File: src/rtl/tx_checksum_gen.sv
// LIN frame checksum generator: sums up to 8 data bytes with end-around
// carry and presents the inverted sum, framed as a 10-bit symbol.
//
// Ports:
//   clk, rst           clock and synchronous active-high reset
//   start, pid_in      open a frame (pid_in seeds the sum in enhanced mode)
//   byte_in/valid/last data byte stream, byte_ready accepts
//   cksum_ack          consumer has taken the checksum
//   cksum_valid/out/sym checksum byte and framed symbol
//   byte_count, busy   accepted byte count and non-IDLE flag
//
// Build option: define TX_CKSUM_ENHANCED_EN to seed the sum with pid_in
// (LIN 2.x enhanced checksum); otherwise the classic checksum is built.

module tx_checksum_gen (
  input  logic       clk,
  input  logic       rst,
  input  logic       start,
  input  logic [7:0] pid_in,
  input  logic [7:0] byte_in,
  input  logic       byte_valid,
  input  logic       byte_last,
  output logic       byte_ready,
  input  logic       cksum_ack,
  output logic       cksum_valid,
  output logic [7:0] cksum_out,
  output logic [9:0] cksum_sym,
  output logic [3:0] byte_count,
  output logic       busy
);

  localparam logic [1:0] IDLE  = 2'd0;
  localparam logic [1:0] ACCUM = 2'd1;
  localparam logic [1:0] HOLD  = 2'd2;

  logic [1:0] state;
  logic [7:0] acc;
  logic [3:0] count;
  logic [7:0] acc_init;
  logic [8:0] sum9;
  logic [7:0] acc_next;
  logic       in_accum;
  logic       in_hold;

`ifdef TX_CKSUM_ENHANCED_EN
  assign acc_init = pid_in;
`else
  logic unused_pid;
  assign unused_pid = ^pid_in;
  assign acc_init   = 8'h00;
`endif

  // End-around carry: folding bit 8 back in cannot overflow,
  // since the largest 9-bit sum is 1FE -> FE + 1 = FF.
  assign sum9     = {1'b0, acc} + {1'b0, byte_in};
  assign acc_next = sum9[7:0] + {7'd0, sum9[8]};

  always_ff @(posedge clk) begin
    if (rst) begin
      state <= IDLE;
      acc   <= 8'h00;
      count <= 4'd0;
    end else begin
      unique case (state)
        IDLE: begin
          if (start) begin
            acc   <= acc_init;
            count <= 4'd0;
            state <= ACCUM;
          end
        end
        ACCUM: begin
          if (byte_valid) begin
            acc   <= acc_next;
            count <= count + 4'd1;
            // 8th byte closes the frame even without byte_last
            if (byte_last || count == 4'd7) begin
              state <= HOLD;
            end
          end
        end
        HOLD: begin
          if (cksum_ack) begin
            state <= IDLE;
          end
        end
        default: state <= IDLE;
      endcase
    end
  end

  // Outputs are forced quiet while rst is held, even before
  // the reset edge has returned the FSM to IDLE.
  assign in_accum = (state == ACCUM) && !rst;
  assign in_hold  = (state == HOLD) && !rst;

  assign byte_ready  = in_accum;
  assign cksum_valid = in_hold;
  assign busy        = in_accum || in_hold;
  assign byte_count  = count;
  assign cksum_out   = in_hold ? ~acc : 8'h00;
  assign cksum_sym   = in_hold ? {1'b1, ~acc, 1'b0} : 10'd0;

endmodule

File: config.mk
export PLATFORM = ihp-sg13g2
export DESIGN_NAME = tx_checksum_gen
export DESIGN_NICKNAME = d
export VERILOG_FILES = /design/src/rtl/tx_checksum_gen.sv
export SDC_FILE = /design/constraint.sdc
export NUM_CORES = 1
export LEC_CHECK = 0
export BUFFER_PORTS_ARGS = -buffer_cell sg13g2_buf_2
export CAP_MARGIN = 20
export CORE_MARGIN = 22
export CORE_UTILIZATION = 47
export CTS_CLUSTER_DIAMETER = 200
export DETAILED_ROUTE_END_ITERATION = 6
export PLACE_DENSITY_LB_ADDON = 0.3
export SETUP_SLACK_MARGIN = 0.3
export SYNTH_ARGS = -nofsm -noshare
export SYNTH_HDL_FRONTEND = slang
export SYNTH_SLANG_ARGS = --single-unit
File: constraint.sdc
create_clock -name clk -period 1.43 [get_ports clk]
set_clock_uncertainty 0.15 [all_clocks]
set_input_delay 0.0715 -clock clk [delete_from_list [all_inputs] [get_ports clk]]
set_output_delay 0.0715 -clock clk [all_outputs]
set_load 0.05 [all_outputs]
==> metrics.yaml, run 1 <==
floorplanning:
  coreArea_um2: 4670
  die_area_um2: 12810
  num_io_pins: 47
  die_height_um: 113.2
  rows: 18
  taps: 0
  floorplan.initialDensity: 0.4814
  fp.dieW_um: 113.2
setup_path:
  r2r_slack_ns: -0.18
  worstReg2RegStart: "acc[1]"
  cp.depth: 10
  cp_num_buf_inv: 2
  r2r_end: "acc[6]"
  cpMaxStageDelayCell: "dfrbpq_2"
  cp_max_fo: 4
  path_class: "flip-flop to flip-flop"
  cp-end-kind: "flip-flop"
  path_cells: "a22oi_1, o21ai_1, buf_1, a22oi_1, buf_2, o21ai_1, a221oi_1, xnor2_1, a21oi_1, o21ai_1"
  cp_top_family: "compound AO/OA/AOI/OAI gates"
  worst_path_largest_cell_delay_ns: 0.22
  critPathMostFrequentCell: "o21ai_1"
  cp-startpoint: "acc[1]"
  r2r.worst_path.cells: 10
  crit_arrival_ns: 1.52
  worstPathRequired_ns: 1.34
  critPathLaunchType: "flip-flop"
timing:
  fin_tns_setup_ns: -0.8350
  max_freq_mhz: 620.8
  hold_viol: 0
  hold_slack_ns: 0.01789
  tightest_slew_ns: 0.2294
  setup_slack_ns: -0.1807
  rsz0062_at_grt: "true"
  setup_violations: 6
  min_period_ns: 1.611
  slew_headroom: 0.9085
  finalCritPeriodShare: 1.126
  final_max_slew_viol_count: 0
  drv_fanout: 0
yosys:
  synthTopCellsByCount: "nor2_1, nand2_1, o21ai_1"
  syn_area_um2: 2248
  ys_seq_elements: 14
  synthMostInstantiatedCell: "nor2_1"
  syn_area_per_cell_um2: 12.02
  yosys_warnings: 1
  synth-main-ff-cell: "dfrbpq_1"
  yosysTopAreaCell: "dfrbpq_1"
  synth.top_cell.area_share: 0.3051
  synthDistinctLibCells: 24
  ys_top_cells_by_area: "dfrbpq_1, nor2_1, xnor2_1"
  ys_seq_area_frac: 0.3051
  syn_inst: 187
drt:
  drt-pass1-iter-count: 4
  metal4_length_um: 255
  via_count: 1549
  ant_nets: 0
  metal2Wirelength_mm: 3.516
  drc_errors: 0
  drt-total-wl_mm: 6.084
  via_per_inst: 5.269
  wl_per_cell_um: 20.69
  first_iter_violations: 115
  wl_metal3_mm: 2.312
grt:
  overflow: 0
  grt_pass1_vias: 1495
  grt_pass1_wl_mm: 9.093
  antenna_found_initial: 0
  grt_max_degree: 9
  groute.usage.overall: 0.06420
outcome:
  status: "finished, violations left"
  violations: "negative setup slack"
final_layout:
  drive_above_1_share: 0.2891
  final_util: 0.7747
  nets: 317
  diodes: 0
  syn_to_final_growth_pct: 60.94
placement:
  dp_hpwl_mm: 4.469
  place_ws_ns: -0.1295
  io_buffers: 37
  gp_congestion: 0.5115
power_and_ir_drop:
  p_per_area_nw_per_um2: 339.0
  leakagePower_nw: 99.29
  totalPowerFinal_w: 0.001226
  vdd_drop_max_mv: 2.941
cts:
  cts_max_level: 1
  clock_latency_ns: 0.19
  clk_pin_slew_ns: 0.09
  cts_tree: "done"
  cts.path.max_buffers: 2
  cts_num_sinks: 14
  cts_made_buffers: 3
  cts_root_buffer: "buf_2"
worst_hold_path:
  hp-start: "rst"
  hold_class: "input pin to flip-flop"
  min_to: "acc[3]"
  worstHoldPathCells: 3
flow_run:
  maxCapViolations: 0
==> layout make-up <==
cell class                 count  area (um^2)
inverter                      13        79.83
fill                         208         1052
tie                           15        108.9
multi-input combinational    146         1470
clock buffer                   4        34.47
sequential                    14        696.7
timing repair buffer         102         1228
==> logic make-up after synthesis <==
| kind of cell | count (synthesis) | share of synthesized area |
|---|---|---|
| AO/OA/AOI/OAI | 43 | 0.1976 |
| flip-flops | 14 | 0.3051 |
| buffers and inverters | 25 | 0.07023 |
| other | 2 | 0.006458 |
| XOR/XNOR | 16 | 0.1033 |
| AND/OR/NAND/NOR | 87 | 0.3172 |
==> through the flow <==
stage               area [um^2]  std cells
floorplan                  2393        200
global placement           2923        264
detailed placement         2923        264
CTS                        3288        284
global route               3618        294
finish                     3618        294
==> where the power goes <==
group / total, W / internal [W] / switching, W
sequential: 0.000569 / 0.000555 / 0.0000138
clock: 0.000138 / 0.0000503 / 0.0000880
combinational: 0.000520 / 0.000234 / 0.000285
==> routing by layer <==
layer,up-vias,track usage,share of wire
Metal1,840,-,-
Metal2,667,0.1780,0.58
Metal3,42,0.09073,0.38
Metal4,0,0,0.042
Metal5,-,0,0
==> layout by cell type (no fill, tap or decap) <==
| cell type | count |
|---|---|
| nor3_2 | 1 |
| dfrbpq_1 | 8 |
| or2_1 | 4 |
| inv_4 | 1 |
| a21oi_1 | 10 |
| nand2_1 | 14 |
| a221oi_1 | 5 |
| buf_4 | 4 |
| a21o_1 | 4 |
| nor3_1 | 10 |
| buf_2 | 26 |
| tielo | 1 |
| tiehi | 14 |
| nand3_1 | 8 |
| and2_2 | 1 |
| dlygate4sd3_1 | 1 |
| nand3b_1 | 2 |
| nor2b_1 | 1 |
| a21oi_2 | 1 |
| nand2_2 | 7 |
| and3_1 | 2 |
| inv_1 | 10 |
| or4_1 | 1 |
| buf_8 | 25 |
| inv_2 | 2 |
| buf_1 | 50 |
| xnor2_1 | 11 |
| nand2b_1 | 1 |
| o21ai_1 | 16 |
| a22oi_1 | 7 |
| xor2_1 | 5 |
| dfrbpq_2 | 6 |
| nor2_1 | 23 |
| or3_1 | 1 |
| nor2_2 | 11 |
==> worst max path at each step <==
stage,to,slack [ns]
3_3_place_gp,acc[6],-0.07
4_1_cts,acc[6],-0.14
3_5_place_dp,acc[6],-0.13
2_1_floorplan,acc[6],-0.05
6_report,acc[6],-0.18
5_1_grt,acc[6],-0.31
==> timing repair <==
action	in CTS	in global routing
gates resized for setup	39	39
endpoints found under the hold margin	3	0
gates cloned	0	0
endpoints found under the setup margin	29	33
hold buffers	1	0
setup buffers	15	10
pin swaps	17	17
==> sequential cells by signal, indices dropped and copies added (netlist names) <==
name / flops
acc: 8
byte_count: 4
state: 2
==> tightest hold or removal path, cell delays in order <==
cell and delay, ns:
buf_2 0.10, inv_1 0.08, and3_1 0.09
Power figures use the tool's default switching activity.
==> run 2: changes to the inputs <==
CAP_MARGIN = not set   (was 20)
CORE_UTILIZATION = 50   (was 47)
clock period = 1.6 ns   (was 1.43 ns; I/O delays follow)
==> run 2 against run 1 <==
Net effect:
- the flow still finishes with violations (negative setup slack)
- sequential power shrank 10%
- fmax increased by 0.30%
- worst hold slack improved by 0.0038 ns
- die area shrank 3.7%
- utilization is 7.7 points lower
- worst setup slack improved by 0.17 ns
- largest power group unchanged
==> metrics.yaml, run 2 (synthesis results as in run 1) <==
outcome:
  status: "finished, violations left"
  violations: "negative setup slack"
final_layout:
  diodes: 0
  drive_above_1_share: 0.2587
  nets: 283
  final_common_cell: "buf_2"
  largest_reg_flops: 8
  fin_cells: 259
  syn_to_final_growth_pct: 33.01
  fillers: 239
  final_cell_mix: "buf_2, nor2_1, buf_1"
  final_util: 0.6974
  regMostFlops: "acc"
drt:
  drc_errors: 0
  wl_per_cell_um: 20.70
  drt-pass1-iter-count: 4
  ant_nets: 0
  first_iter_violations: 111
  via_per_inst: 5.707
  via_count: 1478
  drt-total-wl_mm: 5.361
grt:
  antenna_found_initial: 0
  grt_pass1_vias: 1421
  grt_max_degree: 9
  grt_pass1_wl_mm: 8.215
  overflow: 0
  groute.usage.overall: 0.05880
setup_path:
  cp-startpoint: "acc[0]"
  cpMaxStageDelayCell: "or4_1"
  cp-end-kind: "flip-flop"
  r2r.worst_path.cells: 8
  worstReg2RegStart: "acc[0]"
  critPathLaunchType: "flip-flop"
  cp_max_fo: 3
  worst_path_largest_cell_delay_ns: 0.26
  cp_top_family: "compound AO/OA/AOI/OAI gates"
  crit_arrival_ns: 1.53
  r2r_slack_ns: -0.006
  cp_num_buf_inv: 0
  r2r_end: "acc[6]"
  path_class: "flip-flop to flip-flop"
  cp-endpoint: "acc[6]"
  path_cells: "a22oi_1, o21ai_1, a221oi_1, or4_1, a221oi_1, xnor2_1, a21oi_1, o21ai_1"
  worstPathRequired_ns: 1.52
  cp.depth: 8
power_and_ir_drop:
  leakagePower_nw: 96.05
  p_per_area_nw_per_um2: 319.6
  vdd_drop_max_mv: 3.388
worst_hold_path:
  hp-start: "rst"
  hold_class: "input pin to flip-flop"
placement:
  io_buffers: 37
  dp_hpwl_mm: 4.208
  dp_cells: 246
  gp_congestion: 0.5422
  place_ws_ns: -0.02111
cts:
  clock_latency_ns: 0.19
  clk_pin_slew_ns: 0.10
  cts_max_level: 1
  cts_num_sinks: 14
  cts_made_buffers: 3
  cts_root_buffer: "buf_2"
  cts_tree: "done"
  cts.path.max_buffers: 2
floorplanning:
  coreArea_um2: 4287
  floorplan.initialDensity: 0.5243
  die_area_um2: 12330
  taps: 0
  rows: 17
  num_io_pins: 47
  fp.dieW_um: 111.1
  die_height_um: 111.1
timing:
  tightest_slew_ns: 0.2237
  hold_viol: 0
  slew_headroom: 0.9108
  setup_violations: 1
  rsz0062_at_grt: "true"
  max_freq_mhz: 622.7
  min_period_ns: 1.606
  hold_slack_ns: 0.02167
  final_max_slew_viol_count: 0
  drv_fanout: 0
  finalCritPeriodShare: 1.004
  setup_slack_ns: -0.005840
flow_run:
  maxCapViolations: 0
run 2: cell count changes in the layout (fill, tap and decap cells not counted), sizes merged:
cell | before | now
buf | 105 | 69
dlygate4sd3 | 1 | 2
run 2: metrics by stage:
step           setup TNS, ns  area (um^2)  power [W]
6_report           -0.005840         2990  0.0009555
5_1_grt              -0.3769         2990   0.001002
4_1_cts           -0.0006221         2905  0.0009394
3_5_place_dp        -0.03843         2767  0.0008210
3_3_place_gp               0         2767  0.0008168
2_1_floorplan              0         2364  0.0007330
run 2: power breakdown:
group          switching [W]  internal (W)  total, W
sequential         0.0000148      0.000495  0.000510
combinational       0.000217      0.000110  0.000328
clock              0.0000801     0.0000382  0.000118
run 2: per-layer routing:
layer | vias up | global-route usage | routed length [um]
Metal4 | 0 | 0 | 229
Metal3 | 56 | 0.09596 | 2392
Metal2 | 654 | 0.1452 | 2739
Metal1 | 768 | - | -
Metal5 | - | 0 | 0
run 2: final cells by class:
class                   count  area (um^2)  share of cell area
multi-input cells         146         1442              0.4824
flip-flops and latches     14        696.7              0.2330
repair buffers             68        644.1              0.2154
tie cells                  15        108.9             0.03641
inverters                  13        70.76             0.02367
clock buffers               3        27.22            0.009102
run 2: tightest hold or removal path: stages:
cell and delay, ns:
buf_2 0.08, nor2_1 0.08, nand3b_1 0.06, o21ai_1 0.04
run 2: how the worst min path moves through the flow:
stage,endpoint,slack [ns],cells past startpoint
detailed placement,acc[0],0.12,2
finish,acc[6],0.02,4
global route,acc[6],0.03,4
global placement,acc[0],0.12,2
floorplan,acc[3],0.07,2
CTS,acc[6],0.02,4
run 2: what timing repair did:
action	CTS	global route
endpoints found under the setup margin	11	18
gates resized for setup	10	17
hold buffers	2	0
endpoints found under the hold margin	4	0
pin swaps	15	7
setup buffers	7	1
==> run 3: changes to the inputs <==
ABC_AREA = 1   (was not set)
CORE_UTILIZATION = 40   (was 50)
==> run 3 against run 2 <==
Net effect:
- the run still ends with negative setup slack unresolved
- cell count up 2.7%
- flip-flop and latch count unchanged
- via count down 16%
- sequential power down 3%
- sequential share of layout area up 0.10 points
- power down 11%
- largest power group unchanged
- clock power up 27%
- critical path depth up 13
- worst hold slack better by 0.0082 ns
- highest routed layer unchanged
- final area down 1.2%
- wire length down 13%
- utilization down 9.0 points
- largest cell class unchanged
==> metrics.yaml, run 3 <==
outcome:
  status: "finished, violations left"
  violations: "negative setup slack"
setup_path:
  critPathMostFrequentCell: "nand2_2"
  cp_top_family: "simple AND/OR/NAND/NOR gates"
  cp_num_buf_inv: 6
  worstPathRequired_ns: 1.51
  crit_arrival_ns: 1.70
  cpMaxStageDelayCell: "dfrbpq_2"
  cp_max_fo: 3
  worst_path_largest_cell_delay_ns: 0.20
  path_class: "flip-flop to flip-flop"
  critPathLaunchType: "flip-flop"
  cp-end-kind: "flip-flop"
  path_cells: "nor2_2, o21ai_1, nand2_1, nand2_2, nand2_2, nand2_2, nand2_2, nand2_2, nand2_2, nand2_2, buf_1, buf_1, buf_1, buf_1, buf_1, xor2_1, inv_1, nand4_1, nand2_1, nand2_2, a21oi_2"
timing:
  min_period_ns: 1.784
  setup_slack_ns: -0.1840
  hold_slack_ns: 0.02987
  slew_headroom: 0.9309
  max_freq_mhz: 560.5
  final_max_slew_viol_count: 0
  hold_viol: 0
  rsz0062_at_grt: "true"
  setup_violations: 7
  drv_fanout: 0
  tightest_slew_ns: 0.1732
  finalCritPeriodShare: 1.115
drt:
  drt-pass1-iter-count: 4
  via_per_inst: 4.650
  first_iter_violations: 65
  wl_per_cell_um: 17.63
  drt-total-wl_mm: 4.690
  drc_errors: 0
  ant_nets: 0
  via_count: 1237
final_layout:
  regMostFlops: "acc"
  diodes: 0
  syn_to_final_growth_pct: 43.94
  nets: 290
  drive_above_1_share: 0.2895
  final_cell_mix: "buf_1, buf_2, nand2_1"
  fillers: 306
  largest_reg_flops: 8
  final_common_cell: "buf_1"
placement:
  io_buffers: 37
  gp_congestion: 0.5221
  place_ws_ns: -0.1581
  dp_hpwl_mm: 3.537
cts:
  clk_pin_slew_ns: 0.05
  cts_num_sinks: 14
  clock_latency_ns: 0.18
  cts_made_buffers: 3
  cts_max_level: 1
  cts.path.max_buffers: 2
  cts_root_buffer: "buf_4"
  cts_tree: "done"
grt:
  grt_pass1_wl_mm: 7.459
  antenna_found_initial: 0
  overflow: 0
  grt_pass1_vias: 1279
  grt_max_degree: 9
  groute.usage.overall: 0.04899
worst_hold_path:
  hold_class: "input pin to flip-flop"
floorplanning:
  rows: 18
  die_height_um: 115.6
  taps: 0
  die_area_um2: 13370
  num_io_pins: 47
  coreArea_um2: 4866
  fp.dieW_um: 115.6
  floorplan.initialDensity: 0.4217
yosys:
  ys_seq_area_frac: 0.3342
  synthTopCellsByCount: "nand2_1, inv_1, dfrbpq_1, nor2_1, a21oi_1"
  syn_area_um2: 2052
  synthDistinctLibCells: 29
  yosysTopAreaCell: "dfrbpq_1"
  synthMostInstantiatedCell: "nand2_1"
  yosys_warnings: 1
  ys_seq_elements: 14
  syn_area_per_cell_um2: 12.44
  ys_top_cells_by_area: "dfrbpq_1, nand2_1, xor2_1"
  synth-main-ff-cell: "dfrbpq_1"
  syn_inst: 165
  synth.top_cell.area_share: 0.3342
power_and_ir_drop:
  leakagePower_nw: 130.2
  vdd_drop_max_mv: 2.054
  totalPowerFinal_w: 0.0008487
  p_per_area_nw_per_um2: 287.3
flow_run:
  maxCapViolations: 0
## run 3: path summary, 6_finish.rpt
path,startpoint,to,slack (ns),cells past startpoint
setup / recovery,acc[1],acc[7],-0.18,21
setup reg to reg,acc[1],acc[7],-0.18,21
hold / removal,start,byte_count[2],0.03,4
hold reg to reg,byte_count[1],byte_count[1],0.17,2
## run 3: final cells by class
| cell class | count | area [um^2] | share of cell area |
|---|---|---|---|
| Multi-Input combinational cell | 114 | 1134 | 0.3839 |
| Timing Repair Buffer | 99 | 845.5 | 0.2862 |
| Sequential cell | 14 | 691.3 | 0.2340 |
| Inverter | 21 | 130.6 | 0.04423 |
| Tie cell | 15 | 108.9 | 0.03686 |
| Clock buffer | 3 | 43.55 | 0.01474 |
## run 3: logic make-up (layout without fill, tap and decap cells)
family	count (synthesis)	count (layout)	share of synthesized area
compound gates	21	21	0.09813
flops	14	14	0.3342
simple gates	78	78	0.3307
buf+inv	35	123	0.1238
xor+xnor	15	15	0.1061
other cells	2	15	0.007074
## run 3: timing repair
action,in CTS,in global routing
resized for setup,8,7
hold endpoints to repair,5,0
setup endpoints to repair,13,17
pin swaps,7,11
hold buffers,3,0
setup buffers,27,5
## run 3: layer usage
| metal | vias up | global-route usage | wire length, um |
|---|---|---|---|
| Metal2 | 514 | 0.1243 | 2693 |
| Metal1 | 706 | - | - |
| Metal3 | 17 | 0.07759 | 1929 |
| Metal4 | 0 | 0 | 67 |
| Metal5 | - | 0 | 0 |
## run 3: metrics by stage
step	setup TNS, ns	area [um^2]	std cells	util
3_5_place_dp	-0.6201	2567	228	0.5276
5_1_grt	-2.036	2954	266	0.6070
3_3_place_gp	-0.2445	2567	228	0.5276
2_1_floorplan	-0.3425	2201	178	-
6_report	-0.8288	2954	266	0.6070
4_1_cts	-0.7097	2883	261	0.5925
## run 3: tightest hold or removal path, delay by kind of cell
family,cells,cell delay [ns]
buf+inv,2,0.15
simple gates,2,0.11
## run 3: power by group
| part | total (W) | switching, W | internal (W) |
|---|---|---|---|
| Clock | 0.000150 | 0.0000805 | 0.0000695 |
| Combinational | 0.000201 | 0.000123 | 0.0000788 |
| Sequential | 0.000497 | 0.00000764 | 0.000490 |
